`src/rtl/mux_pkg.sv`:
```
// Shared types for the N:1 round-robin / fixed-select channel multiplexer.
package mux_pkg;

  typedef enum logic {
    MODE_RR    = 1'b0,
    MODE_FIXED = 1'b1
  } mux_mode_t;

endpackage

```
`src/rtl/rr_arbiter.sv`:
```
// Combinational round-robin arbiter: grants the first requester at or after ptr,
// wrapping modulo N.
module rr_arbiter #(
  parameter int unsigned N = 4,
  localparam int unsigned SEL_W = $clog2(N)
) (
  input  logic [N-1:0]     req,
  input  logic [SEL_W-1:0] ptr,
  output logic [N-1:0]     grant,
  output logic [SEL_W-1:0] gnt_idx,
  output logic             gnt_any
);

  logic [SEL_W-1:0] cand;

  always_comb begin
    grant   = '0;
    gnt_idx = '0;
    gnt_any = 1'b0;
    cand    = '0;
    for (int unsigned k = 0; k < N; k++) begin
      cand = SEL_W'((32'(ptr) + k) % N);
      if (!gnt_any && req[cand]) begin
        grant[cand] = 1'b1;
        gnt_idx     = cand;
        gnt_any     = 1'b1;
      end
    end
  end

endmodule

```
`src/rtl/mux_rr_nto1.sv`:
```
// N:1 valid/ready channel multiplexer with round-robin or fixed-select arbitration
// feeding a single registered output stage.
module mux_rr_nto1
  import mux_pkg::*;
#(
  parameter int unsigned N     = 4,
  parameter int unsigned WIDTH = 8,
  localparam int unsigned SEL_W = $clog2(N)
) (
  input  logic                 clk,
  input  logic                 rst_n,
  input  logic                 mode,
  input  logic [SEL_W-1:0]     sel,
  input  logic [N-1:0]         in_valid,
  input  logic [N*WIDTH-1:0]   in_data,
  output logic [N-1:0]         in_ready,
  output logic                 out_valid,
  output logic [WIDTH-1:0]     out_data,
  output logic [SEL_W-1:0]     out_ch,
  input  logic                 out_ready
);

  logic [N-1:0]     rr_grant, fix_grant, grant;
  logic [SEL_W-1:0] rr_idx, fix_idx, gnt_idx, ptr_nxt;
  logic             rr_any, fix_any, gnt_any;
  logic             load, xfer;
  logic [WIDTH-1:0] gnt_data;

  logic             out_valid_q;
  logic [WIDTH-1:0] out_data_q;
  logic [SEL_W-1:0] out_ch_q;
  logic [SEL_W-1:0] ptr_q;

  rr_arbiter #(
    .N (N)
  ) u_rr_arbiter (
    .req     (in_valid),
    .ptr     (ptr_q),
    .grant   (rr_grant),
    .gnt_idx (rr_idx),
    .gnt_any (rr_any)
  );

  // sel values beyond N-1 match no channel, so they yield no grant.
  always_comb begin
    fix_grant = '0;
    fix_idx   = sel;
    fix_any   = 1'b0;
    for (int unsigned i = 0; i < N; i++) begin
      if (sel == SEL_W'(i) && in_valid[i]) begin
        fix_grant[i] = 1'b1;
        fix_any      = 1'b1;
      end
    end
  end

  always_comb begin
    if (mux_mode_t'(mode) == MODE_FIXED) begin
      grant   = fix_grant;
      gnt_idx = fix_idx;
      gnt_any = fix_any;
    end else begin
      grant   = rr_grant;
      gnt_idx = rr_idx;
      gnt_any = rr_any;
    end
  end

  always_comb begin
    gnt_data = '0;
    for (int unsigned i = 0; i < N; i++) begin
      if (grant[i]) gnt_data = in_data[i*WIDTH +: WIDTH];
    end
  end

  // No input is accepted while reset is asserted.
  assign load     = ~out_valid_q | out_ready;
  assign xfer     = gnt_any & load & rst_n;
  assign in_ready = grant & {N{load & rst_n}};
  assign ptr_nxt  = (gnt_idx == SEL_W'(N - 1)) ? '0 : gnt_idx + 1'b1;

  always_ff @(posedge clk or negedge rst_n) begin
    if (!rst_n) begin
      out_valid_q <= 1'b0;
      out_data_q  <= '0;
      out_ch_q    <= '0;
      ptr_q       <= '0;
    end else if (xfer) begin
      out_valid_q <= 1'b1;
      out_data_q  <= gnt_data;
      out_ch_q    <= gnt_idx;
      ptr_q       <= ptr_nxt;
    end else if (out_ready) begin
      out_valid_q <= 1'b0;
    end
  end

  assign out_valid = out_valid_q;
  assign out_data  = out_data_q;
  assign out_ch    = out_ch_q;

endmodule

```
`config.mk`:
```
export PLATFORM = asap7
export DESIGN_NAME = mux_rr_nto1
export DESIGN_NICKNAME = d
export VERILOG_FILES = /design/src/rtl/mux_pkg.sv /design/src/rtl/rr_arbiter.sv /design/src/rtl/mux_rr_nto1.sv
export SDC_FILE = /design/constraint.sdc
export NUM_CORES = 1
export LEC_CHECK = 0
export BUFFER_PORTS_ARGS = -buffer_cell BUFx2_ASAP7_75t_R
export CORE_UTILIZATION = 45
export CORNER = BC
export CTS_BUF_LIST = BUFx16f_ASAP7_75t_R
export CTS_CLUSTER_SIZE = 28
export DETAILED_ROUTE_END_ITERATION = 16
export GPL_TIMING_DRIVEN = 0
export PLACE_DENSITY = 0.88
export SYNTH_ARGS = -nofsm -noshare
export SYNTH_HDL_FRONTEND = slang
export SYNTH_SLANG_ARGS = --single-unit
```
`constraint.sdc`:
```
# times in ps, capacitances in fF
create_clock -name clk -period 190 [get_ports clk]
set_input_delay 19 -clock clk [delete_from_list [all_inputs] [get_ports clk]]
set_output_delay 19 -clock clk [all_outputs]
set_load 5 [all_outputs]
```
# [Word-level counts from Yosys, hierarchy flattened]
# Index checks and enable logic that the tools add are counted.
# Widths: inputs -> output; s select.
[word_totals] input_bits=42 ff_bits=13
[op_classes] eq_ne=4 bitwise=9 n_lt_le_gt_ge=8 n_mux=45 add_sub_neg=4 n_reduce_logical=16
[ops] operator="$mux 8" count=4
[ops] operator="$mux 1" count=22
[ops] operator="$mux 4" count=5
[ops] operator="$lt 2x3->1 const B" count=4
[ops] operator="$mux 2" count=6
[ops] operator="$or 4x4->4" count=3
[ops] operator="$logic_and 1x1->1" count=11
[ops] operator="$bmux 1 s2" count=4
[ops] operator="$demux 1 s2" count=4
[ops] operator="$ge 2x1->1 const B" count=4
[ops] operator="$eq 2x2->1 const B" count=3
[ops] operator="$add 2x1->2 const B" count=2
[ops] operator="$add 2x2->2 const B" count=2
[ops] operator="$and 4x4->4" count=1
[ops] operator="$and 1x1->1" count=3
[ops] operator="$logic_not 1->1" count=3
[ops] operator="$eq 2x1->1 const B" count=1
[ops] operator="$logic_not 2->1" count=1
[ops] operator="$reduce_bool 2->1" count=1
[ops] operator="$not 1->1" count=1
[ops] operator="$or 1x1->1" count=1

# [Depth between registers and ports, before layout]
# Gate-level depths: netlist of the first run.
[logic_depth] ltp_word=17 depth_mapped=9 ltp_nobuf=7

# [Hierarchy]
# A second synthesis of the first run with hierarchy kept.
[unflattened] hier_cells=183 area_unflattened_um2=21.972
[by_module_without_submodules] module="mux_rr_nto1" area_per_inst_um2=18.327 n_inst=1 cells_each=150
[by_module_without_submodules] module="rr_arbiter" area_per_inst_um2=3.645 n_inst=1 cells_each=33

# [Least setup slack after synthesis of the first run]
# Ideal clock, no wire load.
[synth_path] kind="reg-to-reg" from="reg ptr_q[0]" to="reg out_data_q[0] (netlist: out_data[0])" path_slack_ps=-10.6 t_arrival_ps=186.0 path_stages_with_launch=10 required_ps=175.4 path_buffers=2 setup_ps=14.6 period_less_slack_ps=200.6 path_cell_list="DFFASRHQNx1 > BUFx6f > NAND2x2 > AND3x1 > AOI22x1 > OA21x2 > OAI21x1 > BUFx6f > AO21x1 > OA21x2"
[synth_between] elab_chain_len=17 word_cells_on_any_way=56 cone_classes="add/sub (3); order compare (8); mux (30); bitwise (5); reduce/logical (10)"
[synth_rtl] element="start, declared" line="mux_rr_nto1.sv:32" text="logic [SEL_W-1:0] ptr_q;"
[synth_rtl] element="start signal, assigned" line="mux_rr_nto1.sv:92" text="ptr_q <= ptr_nxt;"
[synth_rtl] element="parallel branches: the longest is 17 deep, another holds $lt 2x3->1"
[synth_rtl] element="end signal, assigned" line="mux_rr_nto1.sv:90" text="out_data_q <= gnt_data;"
[synth_rtl] element="end, declared" line="mux_rr_nto1.sv:30" text="logic [WIDTH-1:0] out_data_q;"
# Parallel ways; which one is timed is not known. The select of a mux whose other input is x is not followed.
# A chain may end at the register's enable or synchronous reset.

# [Worst setup path in the final report of the first run]
[layout_path] from="reg ptr_q[1]" to="out in_ready[0]"
[layout_between] elab_chain_len=14 word_cells_on_any_way=49 cone_classes="add/sub (3); order compare (8); mux (24); bitwise (4); reduce/logical (10)"
[layout_rtl] element="parallel branches: the longest is 11 deep, another holds $lt 2x3->1"
[layout_rtl] element="$mux 4 *" line="rr_arbiter.sv:23" text="if (!gnt_any && req[cand]) begin"
[layout_rtl] element="$mux 4 *" line="mux_rr_nto1.sv:58" text="if (mux_mode_t'(mode) == MODE_FIXED) begin"
[layout_rtl] element="$and 4x4->4 *" line="mux_rr_nto1.sv:79" text="assign in_ready = grant & {N{load & rst_n}};"
[layout_rtl] element="end, declared" line="mux_rr_nto1.sv:16" text="output logic [N-1:0] in_ready,"
# Every way passes the cells marked *. The select of a mux whose other input is x is not followed.

==> results.json, run 1 <==
{
  "cts_buffers": 3,
  "rows": 23,
  "fin_crit_ps": 218.5,
  "critPathMaxFanout": 4,
  "syn_area_sq_um": 18.07,
  "fin_crit_sh_pct": 115.0,
  "drv_slew": 0,
  "synth_area_per_cell_sq_um": 0.1212,
  "final_cells": 282,
  "p_per_area_nw_per_um2": 31430,
  "h-tree-depth": 1,
  "setup_viol": 17,
  "yosys.area.top_type": "DFFASRHQNx1",
  "max_freq_mhz": 4576,
  "setup_ws_ps": -28.54,
  "start_util_pct": 46.44,
  "ys_seq_area_share_pct": 27.28,
  "ys_top_cells_by_area": "DFFASRHQNx1, OA21x2, AO21x1",
  "r2r-start": "ptr_q[1]",
  "dr.pass1.iters": 3,
  "violations": "setup timing",
  "syn_inst": 149,
  "ys_types": 30,
  "r2r_slack_ps": -24,
  "ys_ff_latch": 13,
  "hold_viol": 0,
  "cts_root_buffer": "BUFx16f",
  "cts_num_sinks": 13,
  "fp.dieW_um": 8.335,
  "fin_nets": 279,
  "slew_headroom_pct": 86.20,
  "die_y_um": 8.335,
  "wl_m3_um": 250,
  "dpl.hpwl_um": 360.8,
  "place_inst": 262,
  "routed_via_density": 6.372,
  "ys.flop_type": "DFFASRHQNx1",
  "outcome": "finished, violations left",
  "fillers": 197,
  "fin_skew_ps": 0.9154,
  "ant_nets": 0,
  "core_area_sq_um": 38.90,
  "p_leak_nw": 16.31,
  "worst_pin_slew_ps": 44.16,
  "wl_m4_um": 48,
  "io_buffer_count": 55,
  "slowest_delay_ps": 48,
  "crit_slowest_cell": "DFFASRHQNx1",
  "crit_arrival_ps": 200,
  "yosysMostFrequentCell": "AO21x1",
  "grt_remaining_overflow": 0,
  "worstPathRequired_ps": 171,
  "r2r-end": "out_data[2]",
  "drt_wl_total_um": 488,
  "critPathTopFamily": "compound AO/OA/AOI/OAI gates",
  "rsz0062_at_grt": "true",
  "min_path_type": "in2async",
  "post_drt_wl_per_cell_um": 1.730,
  "grt_pass1_wl_um": 778,
  "grt_max_degree": 15,
  "synth.top_cell.area_share_pct": 27.28,
  "io_pins": 57,
  "dieArea_sq_um": 69.47,
  "crit_chain": "INVx1 -> AND2x2 -> AO21x1 -> AO32x1 -> AO21x2 -> AND2x4 -> BUFx6f",
  "drc": 0,
  "crit_buf_inv": 2,
  "vias": 1797,
  "netlist_top_cells_count": "AO21x1, INVx1, OA21x2, DFFASRHQNx1",
  "critPathKind": "reg2out",
  "place.gp.congestion": 0.5066,
  "antennaDiodeCount": 0,
  "drv_cap": 0,
  "grtUsageTotal_pct": 8.769,
  "wl_m2_um": 148,
  "async_flop_share_pct": 100.0,
  "grt_pass1_vias": 1748,
  "clock_latency_ps": 27,
  "cts_buffer_depth": 2,
  "drt_first_iter_violations": 28,
  "synth_warnings": 1,
  "end_kind": "primary output",
  "vdd_drop_max_mv": 11.78,
  "area_growth_pct": 50.84,
  "critPathLaunchType": "flop",
  "fin_hold_ws_ps": 7.913,
  "worstRegToRegCells": 8,
  "tritoncts": "built",
  "drive_gt1_share_pct": 57.20,
  "clkTransAtPathRegs_ps": 7
}
-- how the worst max path moves through the flow --
stage | slack [ps] | depth (start not counted) | start | endpoint
CTS | -27 | 7 | ptr_q[1] | in_ready[0]
global route | -31 | 7 | ptr_q[1] | in_ready[0]
finish | -29 | 7 | ptr_q[1] | in_ready[0]
floorplan | -8 | 9 | ptr_q[0] | out_data[0]
detailed placement | -23 | 7 | ptr_q[1] | in_ready[0]
global placement | -22 | 7 | ptr_q[1] | in_ready[0]
-- worst reg2reg max path, delay by kind of cell (launching register included) --
kind	cells	stage delay [ps]
AND/OR/NAND/NOR	1	22
buffers and inverters	3	57
flip-flops	1	49
AO/OA/AOI/OAI	4	72
-- per-stage QoR --
| step | total power [mW] | worst slack (ps) | cell area [sq um] | utilization, % | TNS (ps) |
|---|---|---|---|---|---|
| final | 0.8564 | -28.54 | 27.25 | 70.05 | -355.4 |
| after global routing | 0.8778 | -31.12 | 27.25 | 70.05 | -415.0 |
| after CTS | 0.8382 | -27.47 | 26.81 | 68.93 | -325.0 |
| after detailed placement | 0.5918 | -22.54 | 23.95 | 61.58 | -241.4 |
| after global placement | 0.5882 | -21.87 | 23.95 | 61.58 | -237.8 |
| after floorplan | 0.5076 | -7.722 | 18.60 | - | -63.04 |
-- layout by cell type, fill, tap and decap left out, types with 3 or more instances in the layout --
master / n
BUFx2: 55
INVx1: 17
AO21x1: 17
OA21x2: 16
DFFASRHQNx1: 13
TIEHIx1: 13
BUFx3: 12
BUFx6f: 11
NAND2x1: 11
AND2x2: 9
AND3x1: 8
AO222x2: 8
INVx2: 3
AND2x4: 3
NOR2x1: 3
AND4x1: 3
AO21x2: 3
NAND2x2: 3
AO32x1: 3
OR3x1: 3
BUFx16f: 3
-- report_power, final --
| group | total, mW | switching (mW) | internal (mW) |
|---|---|---|---|
| Clock | 0.191 | 0.0466 | 0.145 |
| Combinational | 0.485 | 0.234 | 0.251 |
| Sequential | 0.180 | 0.0290 | 0.151 |
| Total | 0.856 | 0.310 | 0.547 |
-- registers in the layout (all words and copies together), names as in the netlist --
| register | count |
|---|---|
| ptr_q | 2 |
| out_valid | 1 |
| out_data | 8 |
| out_ch | 2 |
-- final cells by class --
class	instances	area (sq um)	share of cell area (%)
well taps	46	1.341	4.922
clock buffers	3	0.9623	3.531
repair buffers	71	5.774	21.19
multi-input cells	107	11.53	42.32
plain buffers	8	1.152	4.227
tie cells	13	0.5686	2.087
flip-flops and latches	13	4.928	18.08
clock inverters	1	0.04374	0.1605
inverters	20	0.9477	3.478
-- cells by family after synthesis --
logic type / after synthesis / share of synthesized area [%]
other cells: 1 / 0.2421
buf+inv: 28 / 10.33
compound gates: 57 / 36.00
flops: 13 / 27.28
xor+xnor: 1 / 0.8878
simple gates: 49 / 25.26
-- layer usage --
| layer | up-vias | part of all wire [%] | global-route usage [%] |
|---|---|---|---|
| M1 | 697 | - | - |
| M3 | 131 | 51 | 18.99 |
| M6 | 0 | 0 | 0 |
| M4 | 42 | 9.8 | 1.996 |
| M2 | 927 | 30 | 17.94 |
| M7 | - | 0 | 0 |
| M5 | 0 | 8.2 | 3.558 |
-- timing repair --
item | 4_1_cts | 5_1_grt
resized for setup | 15 | 6
setup buffers | 12 | 2
pin swaps | 3 | 4
endpoints found under the setup margin | 17 | 17
hold buffers | 2 | 0
cloned | 0 | 0
hold endpoints to repair | 14 | 0
(Power assumes the default switching activity.)
==> inputs of run 2 (changes only) <==
- PLACE_DENSITY: 0.88 -> 0.75
==> run 2 against run 1 <==
Net effect:
- the run still ends with setup timing unresolved
- die area stayed put
- combinational power up 2%
- critical path depth stayed put
- critical path type unchanged
- wire length rose by 4.5%
- maximum frequency decreased by 0.61%
- worst setup slack got worse by 1.3 ps
- global-route usage up 0.16 points
- non-clock buffer count up 3
- clock-buffer cell count is the same
- utilization grew 0.71 points
- register-to-register slack worse by 2 ps
- total power grew 1.5%
==> results.json, run 2 (synthesized netlist as in run 1, its figures left out) <==
{
  "r2r_slack_ps": -26,
  "p_leak_nw": 16.52,
  "post_drt_wl_per_cell_um": 1.789,
  "ant_nets": 0,
  "p_per_area_nw_per_um2": 31590,
  "hold_viol": 0,
  "fin_skew_ps": 0.7404,
  "rows": 23,
  "vdd_drop_max_mv": 10.16,
  "vias": 1837,
  "final_cell_mix": "BUFx2, INVx1, AO21x1",
  "h-tree-depth": 1,
  "critPathKind": "reg2out",
  "core_area_sq_um": 38.90,
  "cts_num_sinks": 13,
  "antennaDiodeCount": 0,
  "outcome": "finished, violations left",
  "fillers": 206,
  "grt_pass1_wl_um": 782,
  "drc": 0,
  "r2r-end": "out_data[0]",
  "io_pins": 57,
  "multi_input_area_sq_um": 11.59,
  "start_util_pct": 46.44,
  "clkTransAtPathRegs_ps": 6,
  "grt_pass1_vias": 1790,
  "cts_buffer_depth": 2,
  "fp.dieW_um": 8.335,
  "setup_ws_ps": -29.88,
  "final_common_cell": "BUFx2",
  "seq_area_sq_um": 4.928,
  "dr.pass1.iters": 2,
  "r2r-start": "ptr_q[1]",
  "critPathMaxFanout": 4,
  "final_cells": 285,
  "crit_arrival_ps": 201,
  "clock_latency_ps": 27,
  "rsz0062_at_grt": "true",
  "tritoncts": "built",
  "grt_max_degree": 15,
  "fin_nets": 282,
  "worstPathRequired_ps": 171,
  "die_y_um": 8.335,
  "min_path_type": "in2async",
  "routed_via_density": 6.446,
  "slew_headroom_pct": 85.95,
  "violations": "setup timing",
  "max_freq_mhz": 4548,
  "area_growth_pct": 52.38,
  "drive_gt1_share_pct": 58.58,
  "end_kind": "primary output",
  "cts_buffers": 3,
  "fin_util_pct": 70.76,
  "fin_hold_ws_ps": 6.813,
  "grt_remaining_overflow": 0,
  "fin_crit_sh_pct": 115.7,
  "power_uw": 869.5,
  "dieArea_sq_um": 69.47,
  "drv_cap": 0,
  "worst_pin_slew_ps": 44.95,
  "place_inst": 262,
  "dpl.hpwl_um": 382.4,
  "io_buffer_count": 55,
  "fin_crit_ps": 219.9,
  "cts_root_buffer": "BUFx16f",
  "setup_tns_ps": -387.8,
  "drt_wl_total_um": 510,
  "critPathLaunchType": "flop",
  "grtUsageTotal_pct": 8.931,
  "worstRegToRegCells": 8,
  "drv_slew": 0,
  "setup_viol": 17,
  "place.gp.congestion": 0.5472,
  "drt_first_iter_violations": 25,
  "largest_reg_flops": 8
}
==> run 2: cell types whose count changed in the layout (fill, tap and decap cells not counted) <==
cell / before / now
BUFx3: 12 / 14
NAND2x1: 11 / 9
NAND2x2: 3 / 5
AND2x2: 9 / 10
AND2x4: 3 / 2
BUFx2: 55 / 56
BUFx4f: 0 / 1
BUFx6f: 11 / 10
==> run 2: cell type report <==
cell class                      count  share of cell area [%]
Inverter                           20                   3.443
Clock buffer                        3                   3.496
Multi-Input combinational cell    107                   42.11
Clock inverter                      1                  0.1589
Buffer                              8                   3.761
Tie cell                           13                   2.066
Tap cell                           46                   4.873
Sequential cell                    13                   17.90
Timing Repair Buffer               74                   22.19
==> run 2: worst max-delay path: stages (launching register included) <==
cell         delay [ps]
DFFASRHQNx1          49
BUFx6f               20
AND2x4               15
AO21x1               17
AO32x1               23
AO21x2               19
AND2x2               15
BUFx6f               13
==> run 2: power breakdown <==
part	total (mW)	switching (mW)	leakage, nW	internal, mW
Clock	0.191	0.0464	0.995	0.145
Combinational	0.496	0.238	13.9	0.258
Sequential	0.182	0.0314	1.58	0.151
==> run 2: worst max path at each step <==
stage / start / endpoint / depth (start not counted)
after global routing: ptr_q[1] / in_ready[0] / 7
final: ptr_q[1] / in_ready[0] / 7
after floorplan: ptr_q[0] / out_data[0] / 9
after CTS: ptr_q[1] / in_ready[0] / 7
after detailed placement: ptr_q[1] / in_ready[0] / 7
after global placement: ptr_q[1] / in_ready[0] / 7
==> run 2: metrics by stage <==
step / setup slack [ps] / cell area (sq um)
2_1_floorplan: -7.722 / 18.60
3_3_place_gp: -21.99 / 23.95
3_5_place_dp: -23.02 / 23.95
4_1_cts: -27.87 / 27.03
5_1_grt: -33.73 / 27.53
6_report: -29.88 / 27.53
==> run 2: timing repair <==
item	4_1_cts	5_1_grt
gates resized for setup	15	7
gates cloned	1	0
hold endpoints to repair	14	0
endpoints found under the setup margin	17	17
pin swaps	4	5
hold buffers	2	0
setup buffers	15	1
==> run 2: layer usage <==
layer  part of all wire [%]  GRT usage [%]  up-vias  wire length, um
M6                        0              0        0                0
M3                       50          19.64      148              257
M4                       13          2.662       38               67
M2                       28          17.14      948              143
M7                        0              0        -                0
M1                        -              -      703                -
M5                      8.0          3.875        0               41
==> inputs of run 3 (changes only) <==
- PLACE_DENSITY: 0.75 -> 0.72
- clock period: 190 -> 230 ps (I/O delays scaled with it)
==> run 3 against run 2 <==
Net effect:
- the run now ends clean
- wire length is 4.7% lower
- critical path depth unchanged
- critical endpoint unchanged
- combinational power shrank 25%
- worst hold slack lost 3.3 ps
- sequential cell count unchanged
- largest power group unchanged
- clock-buffer cell count is the same
- global-route usage increased by 0.12 points
- non-clock buffer count fell by 12
- design area down 6.7%
- via count down 2.6%
- register-to-register slack improved by 35 ps
==> results.json, run 3 (synthesized netlist as in run 1, its figures left out) <==
{
  "crit_slowest_cell": "DFFASRHQNx1",
  "rsz0062_at_grt": "false",
  "vias": 1790,
  "drv_cap": 0,
  "fillers": 236,
  "cts_num_sinks": 13,
  "largest_reg_flops": 8,
  "cts_root_buffer": "BUFx16f",
  "grtUsageTotal_pct": 9.047,
  "post_drt_wl_per_cell_um": 1.780,
  "p_sw_share_pct": 36.60,
  "place.gp.congestion": 0.4985,
  "cts_buffers": 3,
  "slew_headroom_pct": 85.93,
  "grt_remaining_overflow": 0,
  "dieArea_sq_um": 69.47,
  "clock_latency_ps": 27,
  "routed_via_density": 6.557,
  "start_util_pct": 46.44,
  "io_buffer_count": 55,
  "setup_viol": 0,
  "p_int_uw": 428.7,
  "clockPowerShare_pct": 23.5,
  "die_y_um": 8.335,
  "clkTransAtPathRegs_ps": 6,
  "critPathMaxFanout": 4,
  "grt_max_degree": 15,
  "p_per_area_nw_per_um2": 26320,
  "cts_buffer_depth": 2,
  "end_kind": "primary output",
  "max_freq_mhz": 4444,
  "rows": 23,
  "drc": 0,
  "dr.pass1.iters": 4,
  "place_inst": 262,
  "power_uw": 676.2,
  "fp.dieW_um": 8.335,
  "critPathKind": "reg2out",
  "p_leak_nw": 14.47,
  "setup_tns_ps": 0,
  "antennaDiodeCount": 0,
  "fin_nets": 270,
  "drt_first_iter_violations": 18,
  "vdd_drop_max_mv": 7.967,
  "tritoncts": "built",
  "final_area_sq_um": 25.69,
  "drive_gt1_share_pct": 54.63,
  "area_growth_pct": 42.21,
  "power.net_switching_uw": 247.5,
  "seqPwrFrac_pct": 21.8,
  "min_path_type": "in2reg",
  "outcome": "finished clean",
  "worstPathRequired_ps": 207,
  "drv_slew": 0,
  "final_common_cell": "BUFx2",
  "critPathLaunchType": "flop",
  "slowest_delay_ps": 49,
  "final_cells": 273,
  "grt_pass1_wl_um": 788,
  "place_area_sq_um": 23.94,
  "io_pins": 57,
  "h-tree-depth": 1,
  "fin_crit_sh_pct": 97.83,
  "drt_wl_total_um": 486,
  "grt_pass1_vias": 1794,
  "worst_pin_slew_ps": 45.02,
  "ant_nets": 0,
  "fin_skew_ps": 0.5753,
  "crit_top_cell": "AND2x2",
  "dpl.hpwl_um": 384.1,
  "final_cell_mix": "BUFx2, INVx1, AO21x1",
  "p_comb_share_pct": 54.7,
  "core_area_sq_um": 38.90,
  "crit_chain": "INVx1 -> AND2x2 -> AO21x1 -> AO32x1 -> AO21x2 -> AND2x2 -> BUFx3",
  "crit_arrival_ps": 202,
  "fin_crit_ps": 225.0,
  "hold_viol": 0
}
-- run 3: power by group through the flow --
stage	Clock, mW	Sequential, mW	Combinational (mW)
floorplan	0	0.145	0.274
global placement	0	0.147	0.339
detailed placement	0	0.148	0.343
CTS	0.160	0.147	0.362
global route	0.163	0.149	0.383
finish	0.159	0.147	0.370
-- run 3: metrics by stage --
stage | hold slack, ps | worst slack, ps | util (%)
3_3_place_gp | 27.28 | 4.830 | 61.54
6_report | 3.533 | 4.998 | 66.04
2_1_floorplan | 6.097 | 29.35 | -
5_1_grt | 3.433 | 0.7219 | 66.04
3_5_place_dp | 27.62 | 4.058 | 61.54
4_1_cts | 3.271 | 2.036 | 65.63
-- run 3: worst max-delay path, delay by kind of cell (launching register included) --
family          cells  cell delay [ps]
simple gates        2               34
buf+inv             2               33
compound gates      3               58
flops               1               49
-- run 3: area by class of cell --
cell class | count | area, sq um | area share [%]
plain buffers | 8 | 0.9769 | 3.802
clock buffers | 3 | 0.9623 | 3.746
clock inverters | 1 | 0.04374 | 0.1703
inverters | 20 | 0.9477 | 3.689
multi-input cells | 107 | 11.30 | 43.98
flip-flops and latches | 13 | 4.928 | 19.18
well taps | 46 | 1.341 | 5.221
tie cells | 13 | 0.5686 | 2.213
repair buffers | 62 | 4.622 | 17.99
-- run 3: path summary, 6_finish.rpt --
check                      slack [ps]       from  depth (start not counted)     endpoint
hold reg to reg                    42  out_valid                          1    out_valid
min in group asynchronous          11      rst_n                          2  out_data[7]
setup reg to reg                    9   ptr_q[1]                          9  out_data[1]
setup / recovery                    5   ptr_q[1]                          7  in_ready[0]
hold / removal                      4  out_ready                          2    out_valid
max in group asynchronous         208      rst_n                          2     ptr_q[0]
-- run 3: layer usage --
| layer | wire, um | track usage, % | part of all wire [%] |
|---|---|---|---|
| M2 | 144 | 18.34 | 30 |
| M3 | 229 | 18.24 | 47 |
| M4 | 59 | 2.299 | 12 |
| M5 | 53 | 5.464 | 11 |
| M6 | 0 | 0 | 0 |
| M7 | 0 | 0 | 0 |
-- run 3: repair_timing --
item                       CTS  global route
setup endpoints to repair    3             2
pin swaps                    0             1
hold buffers                 1             0
setup buffers                5             1
hold endpoints to repair     4             0
resized for setup            2             2
